### config.mk
export PLATFORM = asap7
export DESIGN_NAME = instr_fetch_unit
export DESIGN_NICKNAME = d
export VERILOG_FILES = /design/src/rtl/instr_fetch_unit.sv
export SDC_FILE = /design/constraint.sdc
export NUM_CORES = 1
export LEC_CHECK = 0
export ABC_CLOCK_PERIOD_IN_PS = 195
export BUFFER_PORTS_ARGS = -buffer_cell BUFx2_ASAP7_75t_R
export CORE_ASPECT_RATIO = 0.75
export CORE_UTILIZATION = 52
export CORNER = BC
export CTS_CLUSTER_DIAMETER = 5
export DETAILED_ROUTE_END_ITERATION = 6
export PLACE_DENSITY = 0.8
export SKIP_LAST_GASP = 1
export SLEW_MARGIN = 30
export SYNTH_ARGS = -nofsm -noshare
export SYNTH_HDL_FRONTEND = slang
export SYNTH_SLANG_ARGS = --single-unit
### constraint.sdc
# times in ps, capacitances in fF
create_clock -name clk -period 195 [get_ports clk]
set_input_delay 29.25 -clock clk [delete_from_list [all_inputs] [get_ports clk]]
set_output_delay 29.25 -clock clk [all_outputs]
set_load 5 [all_outputs]
### src/rtl/instr_fetch_unit.sv
`default_nettype none
// ============================================================================
// Module      : instr_fetch_unit
// Description : Fetches four little-endian bytes from the byte-wide program
//               memory, assembles a 32-bit instruction and offers it to
//               decode over a valid/ready handshake. Owns the PC and stops
//               at a HALT word (opcode field 7'b0000001).
//               Optional macro FETCH_SKIP_NOP_EN: an all-zero word is
//               silently skipped instead of being presented.
// Revision    : 1.0 - initial release
// ============================================================================
module instr_fetch_unit #(
  parameter int ADDR_WIDTH  = 7,
  parameter int INSTR_WIDTH = 8
) (
  input  logic                   clk,
  input  logic                   rst,
  input  logic                   pmWrEn,
  output logic                   pmRdEn,
  output logic [ADDR_WIDTH-1:0]  pmRdAddr,
  input  logic [INSTR_WIDTH-1:0] pmRdData,
  output logic [31:0]            instrOut,
  output logic                   instrValid,
  input  logic                   instrReady,
  output logic [ADDR_WIDTH-1:0]  pcOut,
  output logic                   halted
);

  typedef enum logic [2:0] {
    S_IDLE  = 3'd0,
    S_FETCH = 3'd1,
    S_DRAIN = 3'd2,
    S_VALID = 3'd3,
    S_HALT  = 3'd4
  } state_t;

  localparam logic [6:0] HALT_OPCODE = 7'b0000001;

  state_t                  state, state_n;
  logic [1:0]              byte_cnt, byte_cnt_n;
  logic [ADDR_WIDTH-1:0]   pc, pc_n;
  logic [23:0]             asm_word, asm_word_n;
  logic                    rd_en, rd_en_n;
  logic [ADDR_WIDTH-1:0]   rd_addr, rd_addr_n;
  logic [31:0]             instr_out, instr_out_n;
  logic                    instr_valid, instr_valid_n;
  logic                    halted_q, halted_n;
  logic [31:0]             full_word;
  logic [7:0]              rd_byte;

  // Byte 3 arrives during DRAIN and is merged combinationally with bytes 0..2.
  assign rd_byte   = pmRdData[7:0];
  assign full_word = {rd_byte, asm_word};

  // Next-state and next-output logic; loader activity overrides everything.
  always_comb begin
    state_n       = state;
    byte_cnt_n    = byte_cnt;
    pc_n          = pc;
    asm_word_n    = asm_word;
    rd_en_n       = rd_en;
    rd_addr_n     = rd_addr;
    instr_out_n   = instr_out;
    instr_valid_n = instr_valid;
    halted_n      = halted_q;

    if (pmWrEn) begin
      state_n       = S_IDLE;
      byte_cnt_n    = 2'd0;
      pc_n          = '0;
      asm_word_n    = '0;
      rd_en_n       = 1'b0;
      rd_addr_n     = '0;
      instr_out_n   = '0;
      instr_valid_n = 1'b0;
      halted_n      = 1'b0;
    end else begin
      case (state)
        S_IDLE: begin
          state_n    = S_FETCH;
          byte_cnt_n = 2'd0;
          rd_en_n    = 1'b1;
          rd_addr_n  = pc;
        end

        S_FETCH: begin
          // Data for the read issued last cycle is on pmRdData now.
          case (byte_cnt)
            2'd1:    asm_word_n[7:0]   = rd_byte;
            2'd2:    asm_word_n[15:8]  = rd_byte;
            2'd3:    asm_word_n[23:16] = rd_byte;
            default: ;
          endcase
          if (byte_cnt == 2'd3) begin
            state_n = S_DRAIN;
            rd_en_n = 1'b0;
          end else begin
            byte_cnt_n = byte_cnt + 2'd1;
            rd_addr_n  = rd_addr + ADDR_WIDTH'(1);
          end
        end

        S_DRAIN: begin
          if (full_word[6:0] == HALT_OPCODE) begin
            state_n  = S_HALT;
            halted_n = 1'b1;
          end else begin
            state_n       = S_VALID;
            instr_out_n   = full_word;
            instr_valid_n = 1'b1;
`ifdef FETCH_SKIP_NOP_EN
            // A NOP parks in VALID for one cycle without being offered.
            if (full_word == 32'h0000_0000) begin
              instr_out_n   = instr_out;
              instr_valid_n = 1'b0;
            end
`endif
          end
        end

        S_VALID: begin
          if ((instr_valid && instrReady) || !instr_valid) begin
            // Transfer (or skipped NOP): advance PC and start the next fetch.
            instr_valid_n = 1'b0;
            pc_n          = pc + ADDR_WIDTH'(4);
            state_n       = S_FETCH;
            byte_cnt_n    = 2'd0;
            rd_en_n       = 1'b1;
            rd_addr_n     = pc + ADDR_WIDTH'(4);
          end
        end

        S_HALT: begin
          rd_en_n       = 1'b0;
          instr_valid_n = 1'b0;
          halted_n      = 1'b1;
        end

        default: begin
          state_n = S_IDLE;
        end
      endcase
    end
  end

  // State and registered outputs with asynchronous reset.
  always_ff @(posedge clk or posedge rst) begin
    if (rst) begin
      state       <= S_IDLE;
      byte_cnt    <= 2'd0;
      pc          <= '0;
      asm_word    <= '0;
      rd_en       <= 1'b0;
      rd_addr     <= '0;
      instr_out   <= '0;
      instr_valid <= 1'b0;
      halted_q    <= 1'b0;
    end else begin
      state       <= state_n;
      byte_cnt    <= byte_cnt_n;
      pc          <= pc_n;
      asm_word    <= asm_word_n;
      rd_en       <= rd_en_n;
      rd_addr     <= rd_addr_n;
      instr_out   <= instr_out_n;
      instr_valid <= instr_valid_n;
      halted_q    <= halted_n;
    end
  end

  assign pmRdEn     = rd_en;
  assign pmRdAddr   = rd_addr;
  assign instrOut   = instr_out;
  assign instrValid = instr_valid;
  assign pcOut      = pc;
  assign halted     = halted_q;

endmodule
`default_nettype wire

### Word level (Yosys, flattened, before mapping)

Index checks and enable logic that the tools add are counted.

* register bits after elaboration: 78
* output and inout bits: 49
* input port bits: 12

* equality and inequality tests: 15
* multiplexer cells: 34
* reduce and logical (&&, ||, !) cells: 25
* add/sub/neg operators: 3

Operator list (count)
* two-way mux 32 bit: 3
* two-way mux 24 bit: 2
* two-way mux 7 bit: 5
* two-way mux 8 bit: 3
* case mux 7 bit (3 select lines): 1
* != test 3 bit, second input constant: 5
* case mux 3 bit (5 select lines): 1
* nonzero test 2 bit: 7
* two-way mux 3 bit: 4
* AND reduction 2 bit: 6
* AND reduction 3 bit: 4
* two-way mux 1 bit: 8
* nonzero test 4 bit: 2
* adder 7 x 1 -> 7 bit, second input constant: 1
* adder 7 x 3 -> 7 bit, second input constant: 1
* equality test 7 x 1 -> 1 bit, second input constant: 1
* equality test 3 x 2 -> 1 bit, second input constant: 2
* two-way mux 2 bit: 3
* case mux 2 bit (3 select lines): 1
* nonzero test 5 bit: 1
* equality test 2 bit, second input constant: 2
* != test 2 bit, second input constant: 2
* case mux 1 bit (4 select lines): 1
* equality test 3 x 1 -> 1 bit, second input constant: 1
* 10 further kinds: 10

### Logic depth before layout (Yosys ltp)

Gate-level depths: netlist of run 1.

* depth in word-level cells: 5
* mapped depth: 7
* gate-level depth less buffers: 5

### Worst setup path before layout of run 1

Ideal clock, no wire load.

* path kind: flip-flop to flip-flop
* from: register state[2]
* to: register asm_word[7]
* setup slack: 4.8 ps
* cell stages (with the launch flop): 8
* library setup time: 14.8 ps
* clock period less this slack: 190.2 ps
* path buffers: 2
* arrival time: 175.5 ps
* cell sequence: DFFASRHQNx1 INVx2 OR3x1 OR3x1 BUFx3 BUFx6f NAND2x1 OA211x2

* word-level cells in the longest chain between the ends: 3

RTL lines
* from (decl): line 39 `state_t state, state_n;`
* from (signal assigned): line 159 `state <= state_n;`
* equality test 3 x 1 -> 1 bit: line 78 `case (state)`
* nonzero test 2 bit (no line)
* AND reduction 2 bit (no line)
* to (signal assigned): line 162 `asm_word <= asm_word_n;`
* to (decl): line 42 `logic [23:0] asm_word, asm_word_n;`

Every way passes these cells.
A chain may end at the register's enable or synchronous reset.

### Worst setup path after layout of run 1

* from: register state[2]
* to: register rd_addr[1], in the netlist pmRdAddr[1]

* word-level cells in the longest chain between the ends: 3
* elaborated cells on any way between the ends: 9
* those cells by class: eq/ne (4); mux (2); reduce/logical (3)

RTL lines
* equality test 3 x 1 -> 1 bit (tied with other cells): line 78
* != test 3 bit (no line) (tied with other cells)
* AND reduction 3 bit (no line) or two-way mux 7 bit (tied branches)
* to (signal assigned): line 164 `rd_addr <= rd_addr_n;`
* to (decl): line 44 `logic [ADDR_WIDTH-1:0] rd_addr, rd_addr_n;`

Parallel ways exist; a longest one is shown, timed or not.

==> summary by stage, run 1 <==
Outcome
The run finished with clean final reports.

Placement
The placer's final routability congestion estimate is approximately 0.57. After legalization and detailed placement, the total HPWL measured about 800 um. Port buffering added 58 buffers.

Yosys
Sorting the synthesized cells by area gives the leading types as DFFASRHQNx1 (51%), OA211x2 (12%), NAND2x1 (8.9%), INVx1 (4.0%), OR3x1 (3.0%). The most frequent cell after synthesis is DFFASRHQNx1. The biggest area consumer among synthesized cells is DFFASRHQNx1. For this run, the number of Yosys warnings is 1. The most used flip-flop cell after synthesis is DFFASRHQNx1. The synthesized netlist occupies a cell area of 56.22 um^2. The number of storage elements in the synthesis netlist is 76. For this run, the register share of the synthesized area comes to 0.5124. Counting instances in the post-synthesis netlist gives the leading cell types as DFFASRHQNx1 (76), OA211x2 (58), NAND2x1 (57). Of the post-synthesis cell area, the dominant cell type holds 0.5124. The distinct cell type count after synthesis is 34. After technology mapping, the gate count stands at 382. The average instance in the mapped netlist occupies 0.1472 um^2. Counting flops with an async set or reset pin after synthesis yields a share of 1.000.

GRT
The total congestion overflow is 0. The via count of the first global-routing pass came to 3,667. The overall global routing resource usage is 0.08957. The first-pass GRT wire length is approximately 1800 um. Entering global routing, the biggest net connects 66 pins.

Timing
Hold is met by 5.044 ps. The number of pins with negative max-slew slack in the final report is 0. The slew of the pin with the lowest slew margin is 95.95 ps. Across the routed clock network, the largest skew measured is 3.124 ps. Setup repair after global routing could not meet its margin everywhere. The final number of hold-violating endpoints is 0. The minimum clock period after layout is around 190 ps. The worst slew slack as a fraction of its limit is 0.7002. In the finished design, the share of the clock period the worst path needs comes to 0.9879. Setup violations remaining at the end of the flow were counted as 0. Static timing analysis puts the maximum clock frequency at 5191 MHz.

Power and ir drop
The power per cell area is 30,660 nW/um^2. The maximum ir drop on the vdd rail is 7.888 mV. The leakage power is 34.71 nW. The final total power is 2.086 mW.

Floorplanning
The area of the core is 106.3 um^2. For this configuration, the core starts out at a cell density of 0.5287. Measured along the y axis, the die boundary spans 11.01 um. The die extent in x is 14.01 um. The area enclosed by the die boundary is 154.1 um^2. The count of boundary I/O pins is 61.

The number of placement rows is 33.

Flow run
Max-cap violations in this run came to 0.

Setup path
On the worst path, the slowest cell contributes a delay of 52 ps. The kind of start point of the critical path is a flip-flop. Walking the worst path, the cells encountered are BUFx6f, AO21x1, AO31x2, OAI21x1, OR4x1, NAND2x1. The endpoint class of the critical path is a flip-flop.

The number of buffers and inverters on the critical path is 1. The worst register-to-register path begins at state[2]. The maximum fanout count along the critical path is 10.

At the worst endpoint, the arrival time is 226 ps. The launch point of the worst path is state[2]. The critical path in this run is classified as flip-flop to flip-flop.

The critical path's top delay family is compound AO/OA/AOI/OAI gates. The largest individual stage delay along the critical path comes from the cell DFFASRHQNx1. At the worst endpoint, the required time is between 200 and 250 ps.

Routing
Before antenna repair, the detailed router went through 4 iterations. The routed layout has approximately 4,000 vias. The starting DRC count in detailed routing is between 150 and 200. Dividing the detail-routed wire length by the instance count gives 1.821 um.

In the routed design, unresolved DRC markers number 0. The count of nets left with antenna violations once routing finished came out at 0. For this block, the routed nets add up to 1091 um of wire. Using the TritonRoute via totals, the vias-per-cell ratio works out to between 6 and 7.

Worst hold path
The tightest min-delay check is of the input port to flip-flop type. The startpoint identified for the worst hold timing path is pmRdData[2].

Clocking
TritonCTS created 9 clock buffers. Counting every sink on the clock net gives 76. The later pin in the worst-skew pair is clocked with a latency of around 47 ps.

The clock tree buffer depth is 2. CTS placed an instance of BUFx4 at the clock tree root. The CTS clock-pin slew for the worst setup and hold paths is 18 ps. The clock tree synthesis step divided the H-tree into 3 levels. TritonCTS built the clock tree.

Final layout
In the final layout, the share of cells above drive strength 1 is 0.3583. The repair_antennas step left the layout with diodes totalling 0. Relative to the synthesized area, the layout overhead comes to 21.01%.

After the last flow step, the layout net total stands at 541.
==> repair_timing <==
item / in CTS / in global routing
setup endpoints to repair: 0 / 12
setup buffers: 0 / 2
hold buffers: 1 / 0
resized for setup: 0 / 3
hold endpoints to repair: 1 / 0
==> cells in the final DEF (no fill, tap or decap), drive strengths merged <==
master | Yosys | final
AND2 | 4 | 4
AND3 | 11 | 11
AND4 | 3 | 3
AND5 | 1 | 1
AO21 | 18 | 18
AO31 | 1 | 1
AO32 | 5 | 5
AOI21 | 5 | 5
AOI211 | 2 | 2
AOI22 | 1 | 1
BUF | 30 | 102
DFFASRHQN | 76 | 76
INV | 55 | 58
NAND2 | 57 | 57
NOR2 | 8 | 8
NOR3 | 1 | 1
OA21 | 4 | 4
OA211 | 58 | 58
OAI21 | 4 | 4
OR2 | 7 | 7
OR3 | 20 | 20
OR4 | 6 | 6
OR5 | 1 | 1
TIEHI | 1 | 76
TIELO | 1 | 2
XNOR2 | 2 | 2
==> final cells by class <==
| cell class | count | area, um^2 |
|---|---|---|
| Clock inverter | 3 | 0.2187 |
| Inverter | 55 | 2.479 |
| Tap cell | 66 | 1.925 |
| Clock buffer | 12 | 1.560 |
| Sequential cell | 76 | 28.81 |
| Tie cell | 78 | 3.412 |
| Multi-Input combinational cell | 219 | 22.23 |
| Fill cell | 542 | 38.30 |
| Timing Repair Buffer | 90 | 7.392 |
==> registers in the layout, summed over array words and instances, names as in the netlist <==
register    count
instrOut       32
byte_cnt        2
pcOut           5
asm_word       24
pmRdAddr        7
halted          1
pmRdEn          1
state           3
instrValid      1
==> power breakdown <==
part | total (mW) | internal [mW] | switching, mW
combinational | 1.02 | 0.434 | 0.588
sequential | 0.653 | 0.586 | 0.0677
clock | 0.410 | 0.210 | 0.201
total | 2.09 | 1.23 | 0.857
==> cell families (layout without fill, tap and decap cells) <==
logic type                count (synthesis)  in the layout  share of synthesized area
and+or+nand+nor                         119            119                     0.1911
AOI/OAI and AO/OA                        98             98                     0.1981
buffers and inverters                    85            160                    0.09103
DFF                                      76             76                     0.5124
other                                     2             78                   0.001556
xor gates and xnor gates                  2              2                   0.005705
==> per-stage QoR <==
stage                     setup WS [ps]  cell area [um^2]  instances  TNS [ps]    util
after floorplan                   4.776             59.54        458         0       -
after global placement            8.148             65.95        581         0  0.6202
after detailed placement          3.625             65.95        581         0  0.6202
after CTS                        0.9970             67.80        597         0  0.6376
after global routing            -0.9838             68.03        599   -0.9838  0.6398
final                             2.363             68.03        599         0  0.6398
==> worst paths after layout <==
path	to	slack (ps)	cells past startpoint
max in group asynchronous	byte_cnt[0]	119	4
min in group asynchronous	pmRdAddr[0]	12	3
worst min-delay path	asm_word[18]	5	2
worst max register to register	pmRdAddr[1]	2	6
worst max-delay path	pmRdAddr[1]	2	6
worst min register to register	halted	40	1
==> routing by layer <==
layer  routed length [um]  global-route usage  up-vias  share of wire
M7                      0                   0        -              0
M6                      0                   0        0              0
M5                     37             0.02898        0          0.034
M4                    141             0.03211       40           0.13
M3                    502              0.1596      291           0.46
M2                    410              0.2231     2185           0.38
M1                      -                   -     1503              -
Power figures use the tool's default switching activity.
==> run 2, diff against run 1 <==
SETUP_SLACK_MARGIN = 15.0   (was not set)
==> summary by stage, run 2 (synthesis gave the netlist of run 1 again) <==
Outcome
The run finished with clean final reports.

Setup path
The startpoint of the lowest-slack register-to-register path is asm_word[4]. The critical path's top delay family is simple AND/OR/NAND/NOR gates. The kind of start point of the critical path is a flip-flop. The count of buffering cells on the critical path with inverters included is 1 (unchanged). The data required time of the critical path is 230 ps (+2 ps). For this design, the slowest cell found on the critical path is DFFASRHQNx1. The maximum fanout count along the critical path is 17 (+7). The launch point of the worst path is asm_word[4].

The largest incremental delay on the critical path is 46 ps (-7 ps). The worst setup path is captured at a flip-flop. The critical path class is flip-flop to flip-flop.

The critical path goes through AND4x1, AND4x2, NOR2x2, BUFx12f, NAND2x1, OA211x2. The arrival time at the worst endpoint is 221 ps (-5 ps).

GRT
The first-pass GRT wire length came to 1881 um (+5.0%). The via count of the first global-routing pass came to 3,790 (+3.4%). The total congestion overflow was 0 (unchanged).

The largest net degree at the start of global routing is 66 (unchanged). The overall global routing resource usage is 0.09488 (+0.005309).

Power and ir drop
The clock network fraction of total power is 0.193 (-0.004). The portion of total power attributed to sequential cells is 0.296 (-0.017). The logic gate share of total power came to 0.511 (+0.021). The maximum ir drop on the vdd rail is 6.479 mV (-18%). The power per cell area is 30,800 nW/um^2 (+0.46%). The internal power contribution is 1.299 mW (+5.7%). The switching share of power was 0.4156 (+0.004735).

The net switching power figure is 923.4 uW (+7.8%). The leakage power is 40.79 nW (+17%).

Routing
The total wirelength of the detailed-routed design is 1212 um (+11%). The post-detailed-route via-to-cell ratio is 6.925 (+3.2%). The remaining antenna violation count after routing was 0 (unchanged). The starting DRC count in detailed routing is 118 (-26%). The detailed-route via count is 4,342 (+8.0%). The remaining routing DRC violations is 0 (unchanged). The average routed wire per standard cell was 1.933 um (+6.1%). The count of TritonRoute iterations in the first routing pass is 4 (unchanged).

Timing
The post-route worst setup slack is 8.585 ps (+6.221 ps). The minimum clock period after layout is 186.4 ps (-6.221 ps). The final setup skew was 3.682 ps (+0.5574 ps). The number of setup violations in the final report was 0 (unchanged). The slew of the pin with the lowest slew margin is 71.68 ps (-24.26 ps). The part of the cycle the worst path needs is 0.9560 (-0.03190).

The number of pins with negative max-slew slack in the final report is 0 (unchanged). The highest attainable clock frequency was 5364 MHz (+3.3%). The total negative setup slack came to 0 ps (unchanged). The final worst hold slack was 3.050 ps (-1.993 ps).

The final number of hold-violating endpoints was 0 (unchanged). Setup repair after global routing could not meet its margin everywhere. The worst slew slack as a fraction of its limit came to 0.7760 (+0.07583).

Floorplanning
The count of boundary I/O pins came to 61 (unchanged). The area enclosed by the die boundary was 154.1 um^2 (unchanged). The die extent in x is 14.01 um (unchanged). The area of the core is 106.3 um^2 (unchanged). The number of placement rows is 33 (unchanged). The height of the chip is 11.01 um (unchanged). The initial cell density of the core is 0.5287 (unchanged).

Clocking
TritonCTS built the clock tree. The H-tree depth was 3 (unchanged). The CTS sink count is 76 (unchanged). The clock tree buffer depth is 2 (unchanged). The total CTS buffers was 9 (unchanged). CTS placed an instance of BUFx4 at the clock tree root. The worst-skew pair later-pin latency is 49 ps (+2 ps). The CTS clock-pin slew for the worst setup and hold paths was 21 ps (+2 ps).

Worst hold path
The path class of the tightest hold or removal check is input port to flip-flop. The worst hold path begins at pmRdData[0].

Final layout
The total of fill cells in the finished design came to 491 (-9.4%). Relative to the synthesized area, the layout overhead comes to 28.32%. The library cells used most frequently in the layout, excluding fill and tap cells, are DFFASRHQNx1 (76), TIEHIx1 (76), BUFx2 (61). The diode insertion count for antenna repair came to 0 (unchanged).

The share of final-layout standard cells stronger than drive strength 1 came to 0.4100 (+0.05163). The flip-flop count of the largest register, all copies and words added is 32 (unchanged). The final layout net count came to 568 (+5.0%).

Placement
The count of buffers from port buffering is 58 (unchanged). The placer's final routability congestion estimate is 0.5691 (+0.64%). The worst setup slack before clock tree synthesis is 4.051 ps (+0.4266 ps). The half-perimeter wire length after detailed placement is 797.7 um (+0.52%).

Flow run
The number of maximum-capacitance violations is 0 (unchanged).
[run 2: cell count changes in the layout (fill, tap and decap cells not counted), moves of 2 or more]
| cell | delta |
|---|---|
| BUFx3 | +13 |
| BUFx6f | +6 |
| AND3x1 | -2 |
| NAND2x2 | +8 |
| NAND2x1 | -8 |
| INVx5 | +4 |
| BUFx2 | +2 |
| AND3x2 | +2 |
| BUFx12f | +4 |
| INVx3 | -2 |
[run 2: worst reg2reg max path, delay by kind of cell (launching register included)]
| kind | cells | stage delay [ps] |
|---|---|---|
| compound gates | 1 | 21 |
| flops | 1 | 46 |
| simple gates | 4 | 87 |
| buf+inv | 1 | 19 |
[run 2: cell type report]
class	count	area, um^2	share of cell area
Sequential cell	76	28.81	0.3994
Multi-Input combinational cell	220	22.92	0.3177
Timing Repair Buffer	116	10.72	0.1485
Tie cell	78	3.412	0.04729
Inverter	55	2.493	0.03456
Tap cell	66	1.925	0.02668
Clock buffer	11	1.385	0.01920
Clock inverter	5	0.4811	0.006669
[run 2: worst paths after layout]
path	endpoint	slack, ps	cells after the start
max	instrOut[2]	9	6
min	asm_word[0]	3	2
max reg2reg	instrOut[2]	9	6
min reg2reg	halted	42	1
max in group asynchronous	instrOut[22]	125	5
min in group asynchronous	pmRdAddr[6]	12	4
[run 2: stage by stage]
stage                     cells  utilization  total power, mW  area [um^2]
final                       627       0.6785            2.222        72.14
after global routing        627       0.6785            2.285        72.14
after CTS                   615       0.6580            2.166        69.97
after detailed placement    579       0.6192            1.669        65.84
after global placement      579       0.6192            1.658        65.84
after floorplan             458            -            1.477        59.73
[run 2: power groups by stage]
stage	Clock, mW	Combinational [mW]	Sequential [mW]
detailed placement	0	1.00	0.668
finish	0.429	1.13	0.658
global route	0.446	1.18	0.664
CTS	0.430	1.08	0.655
global placement	0	0.992	0.666
floorplan	0	0.815	0.662
[run 2: per-layer routing]
layer | routed length (um) | vias up | GRT usage
M1 | - | 1560 | -
M6 | 0 | 0 | 0
M3 | 578 | 377 | 0.1728
M2 | 420 | 2358 | 0.2331
M7 | 0 | - | 0
M5 | 40 | 0 | 0.02709
M4 | 174 | 47 | 0.03625
[run 2: what timing repair did]
action | CTS | global route
gates resized for setup | 9 | 23
endpoints found under the hold margin | 11 | 1
hold buffers | 1 | 1
pin swaps | 4 | 19
setup endpoints to repair | 57 | 71
setup buffers | 16 | 9
gates cloned | 3 | 2
==> run 3, diff against run 2 <==
--- a/config.mk
+++ b/config.mk
@@ -12,2 +12,3 @@
 export CORNER = BC
+export CTS_BUF_LIST = BUFx16f_ASAP7_75t_R
 export CTS_CLUSTER_DIAMETER = 5
@@ -17,3 +18,2 @@
 export SKIP_LAST_GASP = 1
-export SLEW_MARGIN = 30
 export SYNTH_ARGS = -nofsm -noshare
==> constraint.sdc (replaced) <==
# times in ps, capacitances in fF
create_clock -name clk -period 195 [get_ports clk]
set_input_delay 0 -clock clk [delete_from_list [all_inputs] [get_ports clk]]
set_output_delay 0 -clock clk [all_outputs]
set_load 5 [all_outputs]
==> summary by stage, run 3 (synthesis gave the netlist of run 1 again) <==
Timing
The slew of the pin with the lowest slew margin is 84.80 ps (+13.12 ps). The final worst hold slack is 1.091 ps (-1.959 ps). The worst slew slack as a fraction of its limit is 0.7350 (-0.04100). Setup repair after global routing could not meet its margin everywhere. The final number of hold-violating endpoints came to 0 (unchanged). The number of pins with negative max-slew slack in the final report came to 0 (unchanged).

The highest attainable clock frequency is 5296 MHz (-1.3%). The total negative setup slack is 0 ps (unchanged). The post-route worst setup slack is 6.167 ps (-2.418 ps).

The number of setup violations in the final report is 0 (unchanged). The part of the cycle the worst path needs is 0.9684 (+0.01240). The final setup skew is 5.701 ps (+2.020 ps). The minimum clock period after layout is 188.8 ps (+2.418 ps).

GRT
The overall global routing resource usage was 0.09852 (+0.003647). The via count of the first global-routing pass is 3,907 (+3.1%). The total congestion overflow came to 0 (unchanged). The largest net degree at the start of global routing is 66 (unchanged). The first-pass GRT wire length is 1965 um (+4.5%).

Clocking
The clock tree buffer depth is 2 (unchanged). The CTS sink count came to 76 (unchanged). CTS placed an instance of BUFx16f at the clock tree root. TritonCTS built the clock tree. The CTS clock-pin slew for the worst setup and hold paths is 9 ps (-11 ps). The H-tree depth is 3 (unchanged). The total CTS buffers came to 9 (unchanged).

The worst-skew pair later-pin latency came to 39 ps (-10 ps).

Routing
The total wirelength of the detailed-routed design came to 1214 um (+0.17%). The detailed-route via count was 4,404 (+1.4%). The remaining antenna violation count after routing is 0 (unchanged). The post-detailed-route via-to-cell ratio is 6.839 (-1.2%). The count of TritonRoute iterations in the first routing pass is 4 (unchanged). The remaining routing DRC violations is 0 (unchanged). The starting DRC count in detailed routing is 101 (-14%). The average routed wire per standard cell is 1.885 um (-2.5%).

Setup path
Traced cell by cell, the critical path runs through AND4x1, AND4x2, NOR2x2, BUFx12f, NAND2x1, OA211x2. The data required time of the critical path came to 215 ps (-15 ps). The maximum fanout count along the critical path is 22 (+5).

The cell type of the slowest stage on the worst timing path is DFFASRHQNx1. The launch point of the worst path is asm_word[6]. The critical path's top delay family is simple AND/OR/NAND/NOR gates.

The kind of start point of the critical path is a flip-flop. The arrival time at the worst endpoint came to 209 ps (-12 ps). The count of buffering cells on the critical path with inverters included was 1 (unchanged).

The worst setup path is of the flip-flop to flip-flop kind. The startpoint of the lowest-slack register-to-register path is asm_word[6]. The endpoint class of the critical path is a flip-flop. The largest incremental delay on the critical path is 44 ps (-2 ps).

Outcome
The flow ran to the end, and the final reports show no timing, DRC or antenna violations.

Final layout
The most common library cell in the layout ignoring fill and taps is BUFx2. The library cells used most frequently in the layout, excluding fill and tap cells, are BUFx2 (83), DFFASRHQNx1 (76), TIEHIx1 (76). The total of fill cells in the finished design is 492 (+0.20%). The relative area change from synthesis to final layout is 31.54%. The diode insertion count for antenna repair came to 0 (unchanged). The share of final-layout standard cells stronger than drive strength 1 came to 0.4221 (+0.01216). The post-layout instance count excluding filler cells is 644 (+2.7%). The flip-flop count of the largest register, all copies and words added came to 32 (unchanged). The final layout net count is 585 (+3.0%).

Floorplanning
The area enclosed by the die boundary came to 154.1 um^2 (unchanged). The initial cell density of the core came to 0.5287 (unchanged). The height of the chip is 11.01 um (unchanged). The number of placement rows was 33 (unchanged).

The die extent in x was 14.01 um (unchanged). The count of boundary I/O pins came to 61 (unchanged). The area of the core is 106.3 um^2 (unchanged).

Placement
The half-perimeter wire length after detailed placement is 779.4 um (-2.3%). The placer's final routability congestion estimate is 0.5618 (-1.3%). The count of buffers from port buffering was 58 (unchanged). The worst setup slack before clock tree synthesis came to 7.921 ps (+3.870 ps). The number of placed instances, taps included came to 578 (-0.17%).

Power and ir drop
The leakage power came to 41.15 nW (+0.88%). The maximum ir drop on the vdd rail is 9.597 mV (+48%). The power per cell area is 33,790 nW/um^2 (+9.7%). The final total power came to 2.499 mW (+12%).

Worst hold path
The path class of the tightest hold or removal check is input port to flip-flop. The source of the worst hold timing path is pmRdData[4].

Flow run
The number of maximum-capacitance violations is 0 (unchanged).
==> run 3: cell types whose count changed in the layout (fill, tap and decap cells not counted), moves of 2 or more <==
| cell | previous run | this run |
|---|---|---|
| NAND2x1 | 49 | 53 |
| BUFx2 | 61 | 83 |
| INVx2 | 4 | 9 |
| BUFx12 | 2 | 0 |
| NAND2x2 | 8 | 4 |
| BUFx12f | 4 | 1 |
| BUFx4 | 9 | 0 |
| INVx5 | 4 | 0 |
| BUFx4f | 2 | 0 |
| BUFx16f | 0 | 9 |
==> run 3: path summary, 6_finish.rpt <==
path	endpoint	slack (ps)	depth (start not counted)
min in group asynchronous	pcOut[3]	4	4
setup reg to reg	instrOut[20]	6	6
max in group asynchronous	asm_word[16]	127	5
hold reg to reg	halted	40	1
hold / removal	asm_word[4]	1	3
setup / recovery	instrOut[20]	6	6
==> run 3: tightest hold or removal path: stages <==
cell	delay, ps
BUFx2	10
BUFx2	17
OA211x2	23
==> run 3: cell type report <==
class                   instances  area (um^2)  share of cell area
clock buffers                   9        2.887             0.03904
clock inverters                 7       0.4228            0.005718
inverters                      55        2.479             0.03352
multi-input cells             220        22.66              0.3064
flip-flops and latches         76        28.81              0.3896
well taps                      66        1.925             0.02603
tie cells                      78        3.412             0.04614
repair buffers                133        11.36              0.1536
==> run 3: layer usage <==
layer / vias up / GRT usage / routed length (um) / part of all wire
M7: - / 0 / 0 / 0
M6: 0 / 0 / 0 / 0
M5: 0 / 0.03034 / 36 / 0.030
M4: 43 / 0.02874 / 159 / 0.13
M3: 340 / 0.1817 / 581 / 0.48
M2: 2427 / 0.2455 / 436 / 0.36
M1: 1594 / - / - / -
==> run 3: power breakdown <==
group	internal, mW	switching (mW)
combinational	0.531	0.622
clock	0.429	0.253
sequential	0.591	0.0722
total	1.55	0.947
==> run 3: repair_timing <==
item / in CTS / in global routing
pin swaps: 20 / 32
hold buffers: 22 / 0
cloned: 6 / 0
hold endpoints to repair: 51 / 0
setup buffers: 18 / 4
resized for setup: 11 / 9
setup endpoints to repair: 58 / 61
==> run 3: per-stage QoR <==
| stage | utilization | area (um^2) |
|---|---|---|
| floorplan | - | 59.73 |
| global placement | 0.6190 | 65.81 |
| detailed placement | 0.6190 | 65.81 |
| CTS | 0.6889 | 73.25 |
| global route | 0.6955 | 73.95 |
| finish | 0.6955 | 73.95 |
